**src/rtl/fifo_write_arbiter.sv**
```systemverilog
`default_nettype none
// ============================================================================
// Module      : fifo_write_arbiter
// Description : Round-robin, burst-bounded sharing of an async FIFO write port
//               among NUM_REQ valid/ready requesters. Optional per-requester
//               accepted-word counters enabled by macro FIFO_ARB_STATS_EN.
// Revision    : 1.0 - initial release
// ============================================================================
module fifo_write_arbiter #(
    parameter int data_size = 8,
    parameter int NUM_REQ   = 4,
    parameter int MAX_BURST = 4,
    parameter int ID_W      = 2
) (
    input  logic                          clk_i,
    input  logic                          reset_n_i,
    input  logic [NUM_REQ-1:0]            req_valid_i,
    input  logic [NUM_REQ*data_size-1:0]  req_data_i,
    input  logic                          write_full_i,
    output logic [NUM_REQ-1:0]            req_ready_o,
    output logic [data_size-1:0]          write_data_o,
    output logic                          write_increment_o,
    output logic [ID_W-1:0]               grant_id_o,
    output logic                          busy_o
`ifdef FIFO_ARB_STATS_EN
    ,
    output logic [NUM_REQ*16-1:0]         stat_count_o
`endif
);

    localparam int c_CNT_W = 4;
    localparam logic [c_CNT_W-1:0] c_LAST_BEAT = c_CNT_W'(MAX_BURST - 1);

    typedef enum logic [0:0] {
        ST_IDLE  = 1'b0,
        ST_GRANT = 1'b1
    } state_t;

    state_t              state_q;
    logic [ID_W-1:0]     owner_q;
    logic [ID_W-1:0]     last_q;
    logic [c_CNT_W-1:0]  burst_q;
    logic                busy_q;

    logic                w_grant;
    logic                w_owner_valid;
    logic                w_accept;
    logic [ID_W-1:0]     w_winner;
    logic [data_size-1:0] w_data;

    // First valid requester strictly after the previous owner, wrapping.
    function automatic logic [ID_W-1:0] pick_next(input logic [NUM_REQ-1:0] valid,
                                                  input logic [ID_W-1:0]    last);
        logic [ID_W-1:0] sel;
        logic            found;
        int              idx;
        sel   = '0;
        found = 1'b0;
        idx   = 0;
        for (int i = 1; i <= NUM_REQ; i++) begin
            idx = (int'(last) + i) % NUM_REQ;
            if (!found && valid[idx]) begin
                sel   = idx[ID_W-1:0];
                found = 1'b1;
            end
        end
        return sel;
    endfunction

    assign w_grant       = (state_q == ST_GRANT);
    assign w_owner_valid = req_valid_i[owner_q];
    assign w_accept      = w_grant & w_owner_valid & ~write_full_i;
    assign w_winner      = pick_next(req_valid_i, last_q);

    always_comb begin
        w_data = '0;
        for (int k = 0; k < NUM_REQ; k++) begin
            if (w_grant && (owner_q == ID_W'(k))) begin
                w_data = req_data_i[k*data_size +: data_size];
            end
        end
    end

    always_ff @(posedge clk_i or negedge reset_n_i) begin
        if (!reset_n_i) begin
            state_q <= ST_IDLE;
            owner_q <= '0;
            last_q  <= ID_W'(NUM_REQ - 1);
            burst_q <= '0;
            busy_q  <= 1'b0;
        end else begin
            case (state_q)
                ST_IDLE: begin
                    if (|req_valid_i) begin
                        owner_q <= w_winner;
                        burst_q <= '0;
                        busy_q  <= 1'b1;
                        state_q <= ST_GRANT;
                    end
                end
                ST_GRANT: begin
                    // A dropped valid releases even while the FIFO is full.
                    if (!w_owner_valid) begin
                        last_q  <= owner_q;
                        busy_q  <= 1'b0;
                        state_q <= ST_IDLE;
                    end else if (!write_full_i) begin
                        if (burst_q == c_LAST_BEAT) begin
                            last_q  <= owner_q;
                            busy_q  <= 1'b0;
                            burst_q <= '0;
                            state_q <= ST_IDLE;
                        end else begin
                            burst_q <= burst_q + 1'b1;
                        end
                    end
                end
                default: begin
                    busy_q  <= 1'b0;
                    state_q <= ST_IDLE;
                end
            endcase
        end
    end

    assign req_ready_o       = (w_grant && !write_full_i) ? (NUM_REQ'(1) << owner_q) : '0;
    assign write_increment_o = w_accept;
    assign write_data_o      = w_data;
    assign grant_id_o        = owner_q;
    assign busy_o            = busy_q;

`ifdef FIFO_ARB_STATS_EN
    generate
        for (genvar k = 0; k < NUM_REQ; k++) begin : g_stats
            logic [15:0] cnt_q;
            always_ff @(posedge clk_i or negedge reset_n_i) begin
                if (!reset_n_i) begin
                    cnt_q <= '0;
                end else if (w_accept && (owner_q == ID_W'(k))) begin
                    cnt_q <= cnt_q + 16'd1;
                end
            end
            assign stat_count_o[k*16 +: 16] = cnt_q;
        end
    endgenerate
`endif

endmodule
`default_nettype wire

```
**config.mk**
```make
export PLATFORM = asap7
export DESIGN_NAME = fifo_write_arbiter
export DESIGN_NICKNAME = d
export VERILOG_FILES = /design/src/rtl/fifo_write_arbiter.sv
export SDC_FILE = /design/constraint.sdc
export NUM_CORES = 1
export LEC_CHECK = 0
export BUFFER_PORTS_ARGS = -buffer_cell BUFx2_ASAP7_75t_R
export CAP_MARGIN = 20
export CORE_MARGIN = 1.2
export CORE_UTILIZATION = 53
export CORNER = BC
export DETAILED_ROUTE_END_ITERATION = 8
export GPL_TIMING_DRIVEN = 0
export PLACE_DENSITY = 0.85
export SYNTH_ARGS = -nofsm -noshare
export SYNTH_HDL_FRONTEND = slang
export SYNTH_SLANG_ARGS = --single-unit
```
**constraint.sdc**
```tcl
# times in ps, capacitances in fF
create_clock -name clk_i -period 414 [get_ports clk_i]
set_input_delay 41.4 -clock clk_i [delete_from_list [all_inputs] [get_ports clk_i]]
set_output_delay 41.4 -clock clk_i [all_outputs]
set_load 1 [all_outputs]
```
== Word-level counts from Yosys, hierarchy flattened ==
Index checks and enable logic that the tools add are counted.
Operators by class
  add/subtract/negate cells: 5
  $lt $le $gt $ge: 5
  equality and inequality tests: 11
  shifts and indexed selects: 1
  multiplexer cells: 44
  bitwise operators: 8
  reduce and logical (&&, ||, !) cells: 22
Operators with widths (number)
  8-bit two-way mux: 4
  1-bit two-way mux: 20
  4-bit two-way mux: 5
  3-bit by 4-bit < comparator with 1-bit output (second input constant): 4
  2-bit two-way mux: 7
  1-bit binary-select mux with 2-bit select: 5
  3-bit AND reduction: 3
  1-bit logical AND: 8
  4-bit case mux with 2 select lines: 1
  2-bit OR reduction: 4
  2-bit != test (second input constant): 3
  2-bit by 1-bit adder with 2-bit output (second input constant): 2
  2-bit adder (second input constant): 2
  4-bit by 1-bit adder with 4-bit output (second input constant): 1
  1-bit bitwise AND (first input constant): 4
  2-bit equality test (second input constant): 2
  4-bit by 2-bit equality test with 1-bit output (second input constant): 1
  1-bit logical NOT: 4
  2-bit by 1-bit != test with 1-bit output (second input constant): 2
  1-bit case mux with 2 select lines: 2
  4-bit OR reduction: 1
  1-bit by 2-bit << shifter with 4-bit output (first input constant): 1
  2-bit by 3-bit < comparator with 1-bit output (second input constant): 1
  3-bit by 2-bit != test with 1-bit output (second input constant): 1
  6 further kinds: 8
Storage, ports and cells
  register bits after elaboration: 10
  bits of input ports: 39
  output and inout bits: 16
  word-level logic and storage cells: 101

== Logic depth before layout (Yosys ltp) ==
Gate-level depths: netlist of run 1.
  depth after elaboration: 16
  gate-level depth with buffers: 7
  mapped depth without buffers: 5

== Worst setup path before layout of run 1 ==
OpenSTA, ideal clock, no wires.
  kind: flip-flop to flip-flop
  from: register owner_q[1], in the netlist grant_id_o[1]
  to: register burst_q[2]
  setup time: 15.5 ps
  arrival: 171.2 ps
  data required time: 398.5 ps
  setup slack: 227.2 ps
  stages on the path, launching flop included: 7
  buffers on the path: 1
  period minus slack after synthesis: 186.8 ps
  cell sequence: DFFASRHQNx1 > AND2x4 > AO211x2 > OA211x2 > BUFx6f > OR3x1 > AOI22x1
On the way
  cells in the longest elaborated chain, start to end: 4
Ends and longest elaborated chain
  from (decl): line 40  | logic [ID_W-1:0] owner_q;
  from (signal assigned): line 95  | owner_q <= w_winner;
  1-bit binary-select mux with 2-bit select: line 71  | assign w_owner_valid = req_valid_i[owner_q];
  1-bit two-way mux (implied by the code): line 71
  2-bit by 1-bit != test with 1-bit output (no source line)
  3-bit AND reduction (no source line)
  to (signal assigned): line 114  | burst_q <= burst_q + 1'b1;
  to (decl): line 42  | logic [c_CNT_W-1:0] burst_q;
No other way between the ends. The select of a mux whose other input is x is not followed.
A chain may end at the register's enable or synchronous reset.

== Worst setup path in the final report of run 1 ==
  from: register owner_q[1], in the netlist grant_id_o[1]
  to: output port write_data_o[2]
On the way
  cells in the longest elaborated chain, start to end: 6
  elaborated cells on any way between the ends: 12
  classes of those cells: eq/ne: 3; mux: 4; reduce/logical: 5
Ends and longest elaborated chain
  2-bit logical NOT: line 78  | if (w_grant && (owner_q == ID_W'(k))) begin
  1-bit logical AND: line 78
  8-bit two-way mux (3 in series): line 78
  8-bit two-way mux *: line 78
  to (decl): line 21  | output logic [data_size-1:0] write_data_o,
Mark *: on every way between the ends. The rest lies on a longest branch, timed or not.

==> results_dict.tcl, run 1 <==
set metrics [dict create \
    outcome "finished, final reports clean" \
    root_buffer "BUFx2" \
    ant_nets 0 \
    syn_avg_cell_area_um2 0.115 \
    cts_hold_buf 0 \
    worstHoldPathType "in -> async" \
    worst_pin_slew_ps 52.5 \
    slew_violations 0 \
    ys_top_cells_by_count "21 x AO21x1, 19 x AND2x2, 12 x INVx1" \
    synth_area_leaders "DFFASRHQNx1 24%, AO21x1 11%, AND2x2 10%, AO22x1 6.5%, AOI21x1 5.1%" \
    post_drt_wl_per_cell_um 1.62 \
    nets 245 \
    yosysSeqAreaShare 0.235 \
    placed_cells 239 \
    io_pins 55 \
    drtIter0Drc 32 \
    ys_seq_elements 10 \
    fp.dieArea_um2 62.6 \
    yosys.area.top_type "DFFASRHQNx1" \
    area_growth_pct 35.3 \
    setup-tns-final_ps 0 \
    grt_usage 0.0779 \
    setup-violations-final 0 \
    finalPower_mw 0.386 \
    cts_buffers 3 \
    cts_num_sinks 10 \
    dp_hpwl_um 327 \
    yosysMostFrequentCell "AO21x1" \
    grt_pass1_vias 1465 \
    path_clk_slew_ps 15 \
    synth_top_area_share 0.235 \
    ys_types 28 \
    cts_resized 0 \
    wirelength_um 394 \
    initial_core_util 0.576 \
    vdd_ir_drop_max_uv 8260 \
    period_needed_ps 236 \
    die_w_um 7.91 \
    grt_max_degree 11 \
    htreeDepth 1 \
    required_ps 373 \
    setup.worst_path.start "grant_id_o[1]" \
    cts_tree "done" \
    first_pass_iters 3 \
    postCtsSetupBuffers 0 \
    vias 1534 \
    finalWorstSetupSlack_ps 178 \
    pre_cts_ws_ps 211 \
    yosys_warnings 1 \
    route.detailed.drc 0 \
    synth-main-ff-cell "DFFASRHQNx1" \
    fmax_ghz 4.23 \
    skew_ps 2.08 \
    stdcell_count 243 \
    worstSetupStartpointType "register" \
    core-area_um2 28.0 \
    maxCapViolations 0 \
    path_max_fanout 10 \
    cts_max_path_buffers 2 \
    setup.worst_path.class "reg -> out" \
    cellPowerDensity_mw_per_mm2 17700 \
    fp-row-count 19 \
    drive_gt1_frac 0.488 \
    endpoint_kind "primary output" \
    n_antenna_cell 0 \
    relSlewSlack 0.836 \
    die_h_um 7.91 \
    grt_setup_unrepaired "false" \
    crit_arrival_ps 195 \
    async_reset_ff_frac 1.00 \
    leakage_nw 11.9 \
    grt_first_pass_wirelength_um 629 \
    syn_area_um2 16.1 \
    vias_per_cell 6.31 \
    worstReg2RegStart "grant_id_o[1]" \
    finalHoldViolations 0 \
    finalWeightedCongestion 0.484 \
    port_buffers 52 \
    grt_overflow_total 0 \
    period_share 0.570 \
    insertion_delay_ps 30 \
    synthCells 140 \
]
[critical path, cell delays in order (launching register included)]
cell and delay (ps):
DFFASRHQNx1 62, BUFx2 35, AND2x2 21, AO21x1 15, AO22x1 18, BUFx2 14
[per-stage QoR]
| step | hold WS [ps] | util | area [um2] |
|---|---|---|---|
| 3_3_place_gp | 39.6 | 0.765 | 21.4 |
| 2_1_floorplan | 15.6 | - | 16.5 |
| 5_1_grt | 8.75 | 0.779 | 21.8 |
| 6_report | 9.45 | 0.779 | 21.8 |
| 4_1_cts | 9.74 | 0.779 | 21.8 |
| 3_5_place_dp | 39.6 | 0.765 | 21.4 |
[registers in the layout, summed over array words and instances, names as in the netlist]
name        cells
burst_q         4
grant_id_o      2
last_q          2
busy_o          1
state_q         1
[per-layer routing]
metal | global-route usage | wire length (um)
M2 | 0.164 | 135
M3 | 0.163 | 187
M4 | 0.0266 | 51
M5 | 0.0238 | 19
M6 | 0 | 0
M7 | 0 | 0
[cell usage in the layout (no fill, tap or decap)]
cell type / instances
OR3x1: 7
OR2x2: 1
AO211x2: 1
INVx1: 12
TIEHIx1: 10
AND2x2: 19
DFFASRHQNx1: 10
AND2x4: 2
BUFx6f: 3
AND3x1: 6
OR4x1: 5
OA211x2: 5
NOR3x1: 2
AO32x1: 2
AOI21x1: 7
AOI22x1: 1
BUFx2: 62
OA21x2: 2
NOR2x1: 4
AO221x1: 1
AO21x1: 21
BUFx8: 1
NAND2x1: 5
AO22x1: 8
AND4x1: 2
OAI21x1: 2
BUFx3: 2
INVx4: 1
INVx2: 1
[logic make-up after synthesis]
logic type | after synthesis | share of synthesized area
DFF | 10 | 0.235
AOI/OAI and AO/OA | 50 | 0.340
other | 1 | 0.00271
buffers and inverters | 26 | 0.111
and+or+nand+nor | 53 | 0.310
[layout make-up]
cell class / instances / area (um2)
Multi-Input combinational cell: 103 / 10.5
Fill cell: 160 / 6.18
Tie cell: 10 / 0.437
Tap cell: 38 / 1.11
Sequential cell: 10 / 3.79
Buffer: 12 / 1.12
Timing Repair Buffer: 52 / 3.79
Clock buffer: 4 / 0.394
Inverter: 14 / 0.671
[final timing paths]
path,to,slack (ps),depth (start not counted)
max in group asynchronous,last_q[0],379,1
max reg2reg,burst_q[2],219,6
min in group clk_i,grant_id_o[1],39,3
min,burst_q[1],9,1
min reg2reg,busy_o,40,1
max,write_data_o[2],178,5
[report_power, final]
group	total [mW]	leakage, nW	switching (mW)	internal, mW
Combinational	0.287	10.5	0.140	0.146
Sequential	0.0655	1.14	0.0110	0.0545
Clock	0.0335	0.283	0.0130	0.0205
Total	0.386	11.9	0.164	0.221
No activity file was read; power rests on OpenSTA's default activity.
==> run 2, diff against run 1 <==
Settings changed: ABC_AREA set to 1, CORE_UTILIZATION 53 to 51, PLACE_DENSITY 0.85 to 0.8.
Clock period 414 ps to 240 ps, I/O delays scaled along.
==> results_dict.tcl, run 2 <==
set metrics [dict create \
    crit_path_cell_trace "INVx1, BUFx2, AND3x1, AO21x1, OR2x2, BUFx2" \
    vdd_ir_drop_max_uv 8070 \
    grt_overflow_total 0 \
    vias 1620 \
    first_pass_iters 2 \
    final_cell_mix "59 x BUFx2, 22 x NAND2x1, 19 x NOR2x1" \
    setup.worst_path.class "reg -> out" \
    worstHoldPathType "in -> async" \
    die_w_um 8.41 \
    yosys_warnings 1 \
    path_clk_slew_ps 15 \
    yosysSeqAreaShare 0.206 \
    cpMaxStageDelayCell "DFFASRHQNx1" \
    io_pins 55 \
    cts_resized 0 \
    syn_area_um2 18.4 \
    area_growth_pct 34.1 \
    skew_ps 1.87 \
    grt_pass1_vias 1567 \
    max_stage_delay_ps 51 \
    insertion_delay_ps 30 \
    n_antenna_cell 0 \
    worst_pin_slew_ps 45.0 \
    nets 271 \
    die_h_um 8.41 \
    crit_family "buffers and inverters" \
    synth-main-ff-cell "DFFASRHQNx1" \
    finalHoldViolations 0 \
    grt_setup_unrepaired "false" \
    drive_gt1_frac 0.433 \
    synthCells 160 \
    cpMostUsedCell "BUFx2" \
    largest_reg_flops 4 \
    cts_tree "done" \
    required_ps 216 \
    drtIter0Drc 6 \
    worstSetupStartpointType "register" \
    endpoint_kind "primary output" \
    setup.worst_path.start "state_q" \
    htreeDepth 1 \
    grt_usage 0.0781 \
    cts_num_sinks 10 \
    ys_top_cells_by_count "22 x NAND2x1, 19 x NOR2x1, 15 x INVx1" \
    yosys.area.top_type "DFFASRHQNx1" \
    slew_violations 0 \
    regMostFlops "burst_q" \
    grt_first_pass_wirelength_um 709 \
    setup-violations-final 0 \
    root_buffer "BUFx2" \
    port_buffers 54 \
    route.detailed.drc 0 \
    cts_buffers 3 \
    ys_types 27 \
    yosysMostFrequentCell "NAND2x1" \
    path_max_fanout 10 \
    fmax_ghz 4.53 \
    relSlewSlack 0.859 \
    period_needed_ps 221 \
    core-area_um2 33.7 \
    grt_max_degree 11 \
    finalWeightedCongestion 0.553 \
    vias_per_cell 5.93 \
    async_reset_ff_frac 1.00 \
    r2r_cells 8 \
    worstSetupPathDepth 6 \
    period_share 0.920 \
    synth_top_area_share 0.206 \
    ant_nets 0 \
    post_drt_wl_per_cell_um 1.60 \
    dpl_cell_area_um2 24.0 \
    nFillCells 170 \
    final_common_cell "BUFx2" \
    worstReg2RegStart "last_q[0]" \
    fp.dieArea_um2 70.8 \
    wirelength_um 436 \
    crit_arrival_ps 197 \
    syn_avg_cell_area_um2 0.115 \
    outcome "finished, final reports clean" \
    final_area_um2 24.7 \
    cellPowerDensity_mw_per_mm2 36100 \
    synth_area_leaders "DFFASRHQNx1 21%, NAND2x1 10%, NOR2x1 9.0%, OAI21x1 7.6%, NAND2x2 7.1%" \
    cts_max_path_buffers 2 \
    ys_seq_elements 10 \
    critPathBufInv 3 \
    leakage_nw 14.4 \
    initial_core_util 0.548 \
    maxCapViolations 0 \
    dp_hpwl_um 374 \
    setup-tns-final_ps 0 \
    fp-row-count 21 \
]
[run 2: cell count changes after synthesis, sizes merged, moves of 4 or more]
cell   before  now
BUF        12    4
OAI21       2   12
INV        14   19
OR3         7    2
AND3        6   12
NAND3       0    4
OR2         1    5
NAND2       5   31
NOR2        4   20
AND2       21    8
AO21       21    7
OA211       5    0
[run 2: final timing paths]
path                                         to  slack (ps)
worst max-delay path            write_data_o[7]          19
worst min-delay path                 burst_q[3]           4
worst max register to register    grant_id_o[0]          57
worst min register to register       burst_q[1]          42
max in group asynchronous             last_q[1]         211
min in group clk_i                      state_q          25
[run 2: metrics by stage]
stage / hold slack [ps] / power (mW) / util / instances / worst slack [ps]
final: 4.32 / 0.893 / 0.734 / 273 / 19.1
after global routing: 4.29 / 0.935 / 0.734 / 273 / 10.7
after CTS: 4.86 / 0.882 / 0.726 / 270 / 7.80
after detailed placement: 28.8 / 0.824 / 0.713 / 265 / 42.3
after global placement: 28.5 / 0.813 / 0.713 / 265 / 43.1
after floorplan: -1.79 / 0.702 / - / 169 / 64.0
[run 2: final cells by class]
cell class | count | area [um2] | area share
tie cells | 10 | 0.437 | 0.0177
inverters | 19 | 0.962 | 0.0389
repair buffers | 58 | 4.27 | 0.173
plain buffers | 4 | 0.481 | 0.0195
well taps | 42 | 1.22 | 0.0495
flip-flops and latches | 10 | 3.79 | 0.153
clock buffers | 4 | 0.394 | 0.0159
multi-input cells | 126 | 13.2 | 0.532
[run 2: per-layer routing]
| layer | track usage | routed length, um |
|---|---|---|
| M5 | 0.0218 | 21 |
| M3 | 0.156 | 193 |
| M4 | 0.0286 | 62 |
| M2 | 0.173 | 158 |
| M7 | 0 | 0 |
| M6 | 0 | 0 |
[run 2: report_power, final]
part | leakage (nW) | switching, mW | internal [mW]
Combinational | 13.0 | 0.398 | 0.309
Clock | 0.283 | 0.0233 | 0.0353
Sequential | 1.13 | 0.0283 | 0.100
[run 2: logic make-up (layout without fill, tap and decap cells)]
logic type / Yosys count / after routing / synth area share
and+or+nand+nor: 85 / 85 / 0.456
DFF: 10 / 10 / 0.206
buffers and inverters: 23 / 85 / 0.0783
xor gates and xnor gates: 3 / 3 / 0.0269
AOI/OAI and AO/OA: 38 / 38 / 0.231
other: 1 / 10 / 0.00237
[run 2: timing repair]
action                                  4_1_cts  5_1_grt
hold buffers                                  1        0
endpoints found under the setup margin        0        2
setup buffers                                 0        3
hold endpoints to repair                     10        0
==> run 3, diff against run 2 <==
Settings changed: CORE_UTILIZATION 51 to 46, PLACE_DENSITY 0.8 to 0.77.
Clock period 240 ps to 200 ps, I/O delays scaled along.
==> results_dict.tcl, run 3 (synthesis gave the netlist of run 2 again) <==
set metrics [dict create \
    worstSetupStartpointType "register" \
    cts_buffers 3 \
    largest_reg_flops 4 \
    grt_first_pass_wirelength_um 704 \
    finalWeightedCongestion 0.558 \
    io_pins 55 \
    cellPowerDensity_mw_per_mm2 43700 \
    crit_arrival_ps 179 \
    path_max_fanout 8 \
    wirelength_um 427 \
    cts_tree "done" \
    leakage_nw 14.9 \
    setup-violations-final 0 \
    fmax_ghz 5.01 \
    route.detailed.drc 0 \
    final_cell_mix "56 x BUFx2, 22 x NAND2x1, 18 x NOR2x1" \
    drive_gt1_frac 0.451 \
    relSlewSlack 0.861 \
    vias 1621 \
    outcome "finished, final reports clean" \
    n_antenna_cell 0 \
    vias_per_cell 5.81 \
    cts_num_sinks 10 \
    period_share 0.997 \
    grt_overflow_total 0 \
    endpoint_kind "primary output" \
    finalHoldViolations 0 \
    placed_cells 267 \
    dp_hpwl_um 354 \
    htreeDepth 1 \
    maxCapViolations 0 \
    post_drt_wl_per_cell_um 1.53 \
    fp-row-count 22 \
    initial_core_util 0.496 \
    finalWorstSetupSlack_ps 0.550 \
    root_buffer "BUFx2" \
    required_ps 180 \
    skew_ps 1.80 \
    grt_usage 0.0705 \
    grt_max_degree 11 \
    worstHoldPathType "in -> async" \
    period_needed_ps 199 \
    area_growth_pct 37.2 \
    grt_setup_unrepaired "true" \
    worst_pin_slew_ps 44.5 \
    port_buffers 54 \
    setup-tns-final_ps 0 \
    slew_violations 0 \
    setup.worst_path.class "reg -> out" \
    core-area_um2 37.2 \
    regMostFlops "burst_q" \
    final_common_cell "BUFx2" \
    ant_nets 0 \
    cts_max_path_buffers 2 \
    vdd_ir_drop_max_uv 10900 \
    first_pass_iters 3 \
    pre_cts_ws_ps 5.73 \
    nets 275 \
    path_clk_slew_ps 16 \
    fp.dieArea_um2 76.2 \
    insertion_delay_ps 30 \
    die_h_um 8.73 \
    drtIter0Drc 15 \
    die_w_um 8.73 \
    grt_pass1_vias 1532 \
    stdcell_count 279 \
]
run 3: cell types whose count changed in the layout (fill, tap and decap cells not counted):
cell,before,now
INVx4,1,0
AND3x1,12,11
BUFx4f,1,2
BUFx2,59,56
AND3x2,0,1
BUFx3,3,9
NOR2x2,1,2
INVx5,1,2
NOR2x1,19,18
run 3: layer usage:
metal / track usage / wire length, um / part of all wire
M2: 0.182 / 192 / 0.45
M3: 0.122 / 171 / 0.40
M4: 0.0234 / 56 / 0.13
M5: 0.0155 / 6 / 0.014
M6: 0 / 0 / 0
M7: 0 / 0 / 0
run 3: worst paths after layout:
path | from | to | slack (ps) | cells past startpoint
max in group asynchronous | reset_n_i | last_q[1] | 175 | 2
min | reset_n_i | burst_q[0] | 1 | 2
min in group clk_i | req_valid_i[2] | state_q | 22 | 4
max reg2reg | grant_id_o[1] | state_q | 12 | 9
max | grant_id_o[1] | write_data_o[2] | 0.6 | 7
min reg2reg | burst_q[1] | burst_q[1] | 42 | 1
run 3: critical path, stage by stage, from the launching register on:
cell         delay (ps)
DFFASRHQNx1          43
BUFx6f               17
INVx5                 6
NAND2x2              10
NOR2x2               15
AND2x2               19
OR4x1                22
BUFx3                13
run 3: final cells by class:
| class | instances | area [um2] |
|---|---|---|
| Buffer | 4 | 0.525 |
| Multi-Input combinational cell | 126 | 13.2 |
| Sequential cell | 10 | 3.79 |
| Tap cell | 44 | 1.28 |
| Clock buffer | 4 | 0.394 |
| Timing Repair Buffer | 62 | 4.65 |
| Fill cell | 229 | 11.9 |
| Tie cell | 10 | 0.437 |
| Inverter | 19 | 0.977 |
run 3: power breakdown:
part	leakage (nW)	switching (mW)	internal [mW]
Sequential	1.13	0.0310	0.120
Combinational	13.5	0.487	0.398
Clock	0.283	0.0288	0.0424
Total	14.9	0.547	0.560
run 3: per-stage QoR:
step / total power [mW] / hold slack (ps) / util / cell area, um2
3_5_place_dp: 0.985 / 24.6 / 0.647 / 24.1
4_1_cts: 1.10 / 1.57 / 0.677 / 25.2
6_report: 1.11 / 1.31 / 0.680 / 25.3
3_3_place_gp: 0.981 / 24.5 / 0.647 / 24.1
2_1_floorplan: 0.842 / -5.79 / - / 18.8
5_1_grt: 1.15 / 2.02 / 0.680 / 25.3
run 3: repair_timing:
action | CTS | global route
gates resized for setup | 6 | 1
setup endpoints to repair | 9 | 8
setup buffers | 6 | 1
hold endpoints to repair | 10 | 0
pin swaps | 5 | 3
hold buffers | 1 | 0
